File: src/rtl/csr_file_m.sv
// rtl/csr_file_m.sv - machine-mode CSR file with trap/mret sequencing, interrupt gating and 64-bit counters
module csr_file_m #(
    parameter int              XLEN         = 32,
    parameter int              HAS_COUNTERS = 1,
    parameter logic [XLEN-1:0] MTVEC_RESET  = '0,
    parameter int              VECTORED_EN  = 1
) (
    input  logic            clock,
    input  logic            reset_n,
    input  logic [11:0]     csr_addr,
    input  logic [1:0]      csr_op,
    input  logic [XLEN-1:0] csr_w_data,
    output logic [XLEN-1:0] csr_r_data,
    output logic            csr_illegal,
    input  logic            instr_retire,
    input  logic            trap_en,
    input  logic [XLEN-1:0] trap_cause,
    input  logic [XLEN-1:0] trap_pc,
    input  logic [XLEN-1:0] trap_val,
    input  logic            mret_en,
    input  logic            irq_ext,
    input  logic            irq_timer,
    input  logic            irq_soft,
    output logic [XLEN-1:0] trap_vector,
    output logic [XLEN-1:0] mepc_out,
    output logic            irq_pending
);
    localparam logic [1:0]      OP_RW    = 2'b01;
    localparam logic [1:0]      OP_RS    = 2'b10;
    localparam logic [1:0]      OP_RC    = 2'b11;
    localparam logic [XLEN-1:0] MISA     = 32'h4000_0100;
    localparam logic [XLEN-1:0] MIE_MASK = 32'h0000_0888;
    localparam logic            CNT_EN   = (HAS_COUNTERS != 0);
    localparam logic            VEC_EN   = (VECTORED_EN != 0);
    localparam logic            RST_MODE = (MTVEC_RESET[1:0] == 2'b01) && VEC_EN;

    logic            mstatus_mie, mstatus_mpie;
    logic [XLEN-1:0] mie_reg, mscratch, mepc, mcause, mtval;
    logic [XLEN-3:0] mtvec_base;
    logic            mtvec_mode;
    logic [2:0]      mip_q;
    logic [63:0]     mcycle, minstret, mcycle_next, minstret_next;

    logic [XLEN-1:0] mstatus_val, mip_val, rd_val, wr_val;
    logic            hit, read_only, wr_en;

    always_comb begin
        mstatus_val        = '0;
        mstatus_val[12:11] = 2'b11;
        mstatus_val[7]     = mstatus_mpie;
        mstatus_val[3]     = mstatus_mie;
        mip_val            = '0;
        mip_val[11]        = mip_q[2];
        mip_val[7]         = mip_q[1];
        mip_val[3]         = mip_q[0];
    end

    always_comb begin
        hit       = 1'b1;
        read_only = 1'b0;
        rd_val    = '0;
        case (csr_addr)
            12'h300: rd_val = mstatus_val;
            12'h301: begin rd_val = MISA; read_only = 1'b1; end
            12'h304: rd_val = mie_reg;
            12'h305: rd_val = {mtvec_base, 1'b0, mtvec_mode};
            12'h340: rd_val = mscratch;
            12'h341: rd_val = mepc;
            12'h342: rd_val = mcause;
            12'h343: rd_val = mtval;
            12'h344: begin rd_val = mip_val; read_only = 1'b1; end
            12'hB00: begin hit = CNT_EN; rd_val = mcycle[31:0];    end
            12'hB02: begin hit = CNT_EN; rd_val = minstret[31:0];  end
            12'hB80: begin hit = CNT_EN; rd_val = mcycle[63:32];   end
            12'hB82: begin hit = CNT_EN; rd_val = minstret[63:32]; end
            default: hit = 1'b0;
        endcase
    end

    // RS/RC with a zero operand is a pure read, so it is legal even on read-only registers.
    assign csr_illegal = (csr_op != 2'b00) &&
                         (!hit || (read_only && (csr_op == OP_RW || csr_w_data != '0)));
    assign csr_r_data  = csr_illegal ? '0 : rd_val;

    always_comb begin
        case (csr_op)
            OP_RW:   wr_val = csr_w_data;
            OP_RS:   wr_val = rd_val | csr_w_data;
            OP_RC:   wr_val = rd_val & ~csr_w_data;
            default: wr_val = rd_val;
        endcase
    end

    assign wr_en = (csr_op != 2'b00) && !csr_illegal && !read_only && !trap_en && !mret_en;

    // A written half replaces its increment; the other half keeps the carry from the old value.
    always_comb begin
        mcycle_next   = mcycle + 64'd1;
        minstret_next = minstret + {63'd0, instr_retire};
        if (wr_en) begin
            case (csr_addr)
                12'hB00: mcycle_next[31:0]    = wr_val;
                12'hB80: mcycle_next[63:32]   = wr_val;
                12'hB02: minstret_next[31:0]  = wr_val;
                12'hB82: minstret_next[63:32] = wr_val;
                default: ;
            endcase
        end
        if (!CNT_EN) begin
            mcycle_next   = '0;
            minstret_next = '0;
        end
    end

    always_ff @(posedge clock) begin
        if (!reset_n) begin
            mstatus_mie  <= 1'b0;
            mstatus_mpie <= 1'b0;
            mie_reg      <= '0;
            mscratch     <= '0;
            mepc         <= '0;
            mcause       <= '0;
            mtval        <= '0;
            mtvec_base   <= MTVEC_RESET[XLEN-1:2];
            mtvec_mode   <= RST_MODE;
            mip_q        <= '0;
            mcycle       <= '0;
            minstret     <= '0;
        end else begin
            mip_q    <= {irq_ext, irq_timer, irq_soft};
            mcycle   <= mcycle_next;
            minstret <= minstret_next;
            if (trap_en) begin
                mepc         <= trap_pc & ~XLEN'(3);
                mcause       <= trap_cause;
                mtval        <= trap_val;
                mstatus_mpie <= mstatus_mie;
                mstatus_mie  <= 1'b0;
            end else if (mret_en) begin
                mstatus_mie  <= mstatus_mpie;
                mstatus_mpie <= 1'b1;
            end else if (wr_en) begin
                case (csr_addr)
                    12'h300: begin
                        mstatus_mie  <= wr_val[3];
                        mstatus_mpie <= wr_val[7];
                    end
                    12'h304: mie_reg <= wr_val & MIE_MASK;
                    12'h305: begin
                        mtvec_base <= wr_val[XLEN-1:2];
                        // Only MODE 0/1 are legal; other encodings leave the mode alone.
                        if (!wr_val[1]) mtvec_mode <= wr_val[0] && VEC_EN;
                    end
                    12'h340: mscratch <= wr_val;
                    12'h341: mepc     <= wr_val & ~XLEN'(3);
                    12'h342: mcause   <= wr_val;
                    12'h343: mtval    <= wr_val;
                    default: ;
                endcase
            end
        end
    end

    assign trap_vector = {mtvec_base, 2'b00} +
                         ((mtvec_mode && VEC_EN && trap_cause[XLEN-1]) ?
                          XLEN'({trap_cause[4:0], 2'b00}) : '0);
    assign mepc_out    = mepc;
    assign irq_pending = mstatus_mie && |(mip_val & mie_reg);
endmodule

File: config.mk
export PLATFORM = ihp-sg13g2
export DESIGN_NAME = csr_file_m
export DESIGN_NICKNAME = d
export VERILOG_FILES = /design/src/rtl/csr_file_m.sv
export SDC_FILE = /design/constraint.sdc
export NUM_CORES = 1
export LEC_CHECK = 0
export BUFFER_PORTS_ARGS = -buffer_cell sg13g2_buf_2
export CAP_MARGIN = 20
export CELL_PAD_IN_SITES_DETAIL_PLACEMENT = 0
export CELL_PAD_IN_SITES_GLOBAL_PLACEMENT = 2
export CORE_ASPECT_RATIO = 1.4
export CORE_MARGIN = 17
export CORE_UTILIZATION = 38
export CTS_CLUSTER_DIAMETER = 120
export DETAILED_ROUTE_END_ITERATION = 8
export GPL_TIMING_DRIVEN = 0
export PLACE_DENSITY_LB_ADDON = 0.1
export SETUP_SLACK_MARGIN = 0.1
export SYNTH_ARGS = -nofsm -noshare
export SYNTH_HDL_FRONTEND = slang
export SYNTH_SLANG_ARGS = --single-unit
File: constraint.sdc
create_clock -name clock -period 1.75 [get_ports clock]
set_input_delay 0.175 -clock clock [delete_from_list [all_inputs] [get_ports clock]]
set_output_delay 0.175 -clock clock [all_outputs]
set_load 0.1 [all_outputs]
==> impl_metrics.yaml <==
hold_path:
  hold_path_startpoint: "mret_en"
  hold_class: "input pin to flip-flop"
  hold_end: "mstatus_mie$_SDFFE_PP0P_"
  hold_depth: 2
worst_setup_path:
  r2r_slack_ps: -40
  worstPathArrival_ps: 2060
  crit_path_end_kind: "output pin"
  crit_type: "input pin to output pin"
  required_ps: 1570
  r2r_cells: 13
  r2r-end: "minstret[19]$_SDFF_PN0_"
  rr_startpoint: "minstret[4]$_SDFF_PN0_"
  startpoint_type: "input pin"
  critPathMaxFanout: 7
placement:
  dpl_cell_area_sq_um: 47600
  dp.final_hpwl_mm: 165
  dp_cells: 3667
  place.port_buffers: 224
  place.gp.congestion: 0.598
drt:
  wl_per_cell_um: 50.8
  viasPerCell: 7.26
  routed_wl_mm: 203
  drt_iter0_drc: 3407
  drc: 0
  ant_nets: 0
  vias: 29063
  dr.pass1.iters: 5
layout:
  largest_registers: "mcycle (64), minstret (64)"
  drive_gt1_share_pct: 27.1
  final_cell_mix: "buf_2 (353), buf_1 (336), o21ai_1 (318)"
  fin_cells: 4002
  final_area_sq_um: 61300
  layout.nets: 4150
  mostFrequentLayoutCell: "buf_2"
  syn_to_final_growth_pct: 49.8
  insertedDiodeCount: 0
pwr:
  ir_drop_mv: 14.7
  pwr-share-clk_pct: 36.4
  combPwrFrac_pct: 11.1
  p_leak_uw: 3.42
  power.switching_uw: 3750
  cellPowerDensity_nw_per_um2: 290
  swShare_pct: 21.0
  pwr-share-seq_pct: 52.5
  p_int_uw: 14000
floorplan:
  die-area_sq_um: 132000
  start_util_pct: 38.3
  die_x_um: 311
  core_sq_um: 107000
  num_io_pins: 248
  rows: 102
  die_h_um: 422
  nWellTaps: 0
yosys:
  netlist_area_sq_um: 40900
  synth_top_cell_by_area: "dfrbpq_1"
  syn_area_per_cell_sq_um: 14.0
  synthTopCellsByArea: "dfrbpq_1 (35%), o21ai_1 (7.0%), a22oi_1 (5.1%)"
  yosysTopAreaCellShare_pct: 35.1
  synthCells: 2921
  synth-main-ff-cell: "dfrbpq_1"
  synth.distinct_cells: 38
  ys_seq_elements: 293
  yosysSeqAreaShare_pct: 35.1
  yosys_warnings: 1
timing:
  period_share_pct: 128
  hold_viol: 0
  rsz0062_at_grt: "true"
  max_freq_ghz: 0.447
  worst_pin_slew_ps: 510
  slew_headroom_pct: 79.7
  finalSetupViolCount: 322
  fin_ws_ps: -485
  fin_crit_ps: 2240
  final-max-slew-violation-count: 0
  fin_worst_skew_ps: 13.6
  drv_fanout: 0
global_route:
  grt_pass1_vias: 26123
  grt_overflow: 0
  grt_antenna_before_repair: 0
  grt_first_pass_wirelength_mm: 264
  grt_usage_pct: 19.4
  grt_max_degree: 9
clocking:
  root_buffer: "buf_16"
  clockBufferDepth: 3
  cts_sinks: 293
  cts_made_buffers: 46
  cts_tree: "built"
  h-tree-depth: 3
  clkTransAtPathRegs_ps: 20
  clk_latency_ps: 300
flow_run:
  max_cap_viol_count: 0
status:
  violations: "setup timing"
  status: "complete, but fails checks"
==> cells in the mapped netlist, types with 65 or more instances <==
master and instances:
and2_1 161, dfrbpq_1 293, nand4_1 130, nor4_1 70
nor2_1 79, mux2_1 69, nand2_1 232, buf_2 172
nand3_1 226, nor3_1 67, a22oi_1 192, inv_1 65
o21ai_1 318, a21oi_1 145, buf_1 212, xnor2_1 103
==> power by group through the flow <==
stage | combinational, uW | sequential, uW | clock (uW)
2_1_floorplan | 728 | 9480 | 0
3_3_place_gp | 1500 | 9410 | 0
3_5_place_dp | 1620 | 9410 | 0
4_1_cts | 1790 | 9340 | 6420
5_1_grt | 2050 | 9350 | 6670
6_report | 1970 | 9340 | 6480
==> worst max path at each step <==
stage | startpoint | to | slack (ps) | depth (start not counted)
after global placement | csr_addr[10] | csr_r_data[18] | -590 | 11
final | csr_addr[10] | csr_r_data[12] | -490 | 16
after global routing | mtvec_base[1]$_SDFFE_PN0P_ | trap_vector[31] | -580 | 11
after detailed placement | csr_addr[10] | csr_r_data[12] | -1620 | 16
after CTS | mtvec_base[5]$_SDFFE_PN0P_ | trap_vector[31] | -490 | 12
after floorplan | csr_addr[10] | csr_r_data[12] | -210 | 11
==> routing by layer <==
metal   up-vias  track usage [%]  routed length [um]
Metal5        -            0.235                1860
Metal4      184             6.48               33300
Metal3     2457             28.3               82400
Metal2    13951             44.7               85900
Metal1    12471                -                   -
==> logic make-up after synthesis <==
kind of cell           synth area share (%)
AND/OR/NAND/NOR                        27.1
AO/OA/AOI/OAI                          17.4
buffers and inverters                  12.1
flip-flops                             35.1
XOR/XNOR                               5.07
multiplexers                           3.24
other                                0.0355
==> per-stage QoR <==
step                      setup slack, ps  util, %  total power (uW)  hold slack [ps]  TNS, ps
after floorplan                      -213        -             10200              263    -6530
after global placement               -593     43.0             10900              275  -121750
after detailed placement            -1620     44.5             11000              280  -377830
after CTS                            -488     53.4             17500             1.74   -35560
after global routing                 -585     57.4             18100             2.85   -78830
final                                -485     57.4             17800             60.2   -71480
==> layout make-up <==
class / count / area, sq um
fillers: 5815 / 45500
multi-input cells: 2094 / 22500
flip-flops and latches: 293 / 14400
repair buffers: 736 / 12600
plain buffers: 467 / 7110
clock buffers: 50 / 2250
tie cells: 297 / 2160
inverters: 65 / 359
==> critical path: stages <==
cell      delay [ps]
buf_16            50
nand3b_1         110
buf_4            140
buf_16            90
buf_8             70
nor3_2            40
buf_8             80
buf_16            70
and2_1            80
buf_8             90
buf_16            80
buf_16            70
buf_16            70
a221oi_1         290
nand4_1          360
buf_8            190
==> what timing repair did <==
item | CTS | global route
setup buffers | 151 | 131
pin swaps | 124 | 159
hold endpoints to repair | 3 | 0
endpoints found under the setup margin | 353 | 352
gates cloned | 0 | 0
hold buffers | 3 | 0
gates resized for setup | 834 | 341
No activity file was read; power rests on OpenSTA's default activity.
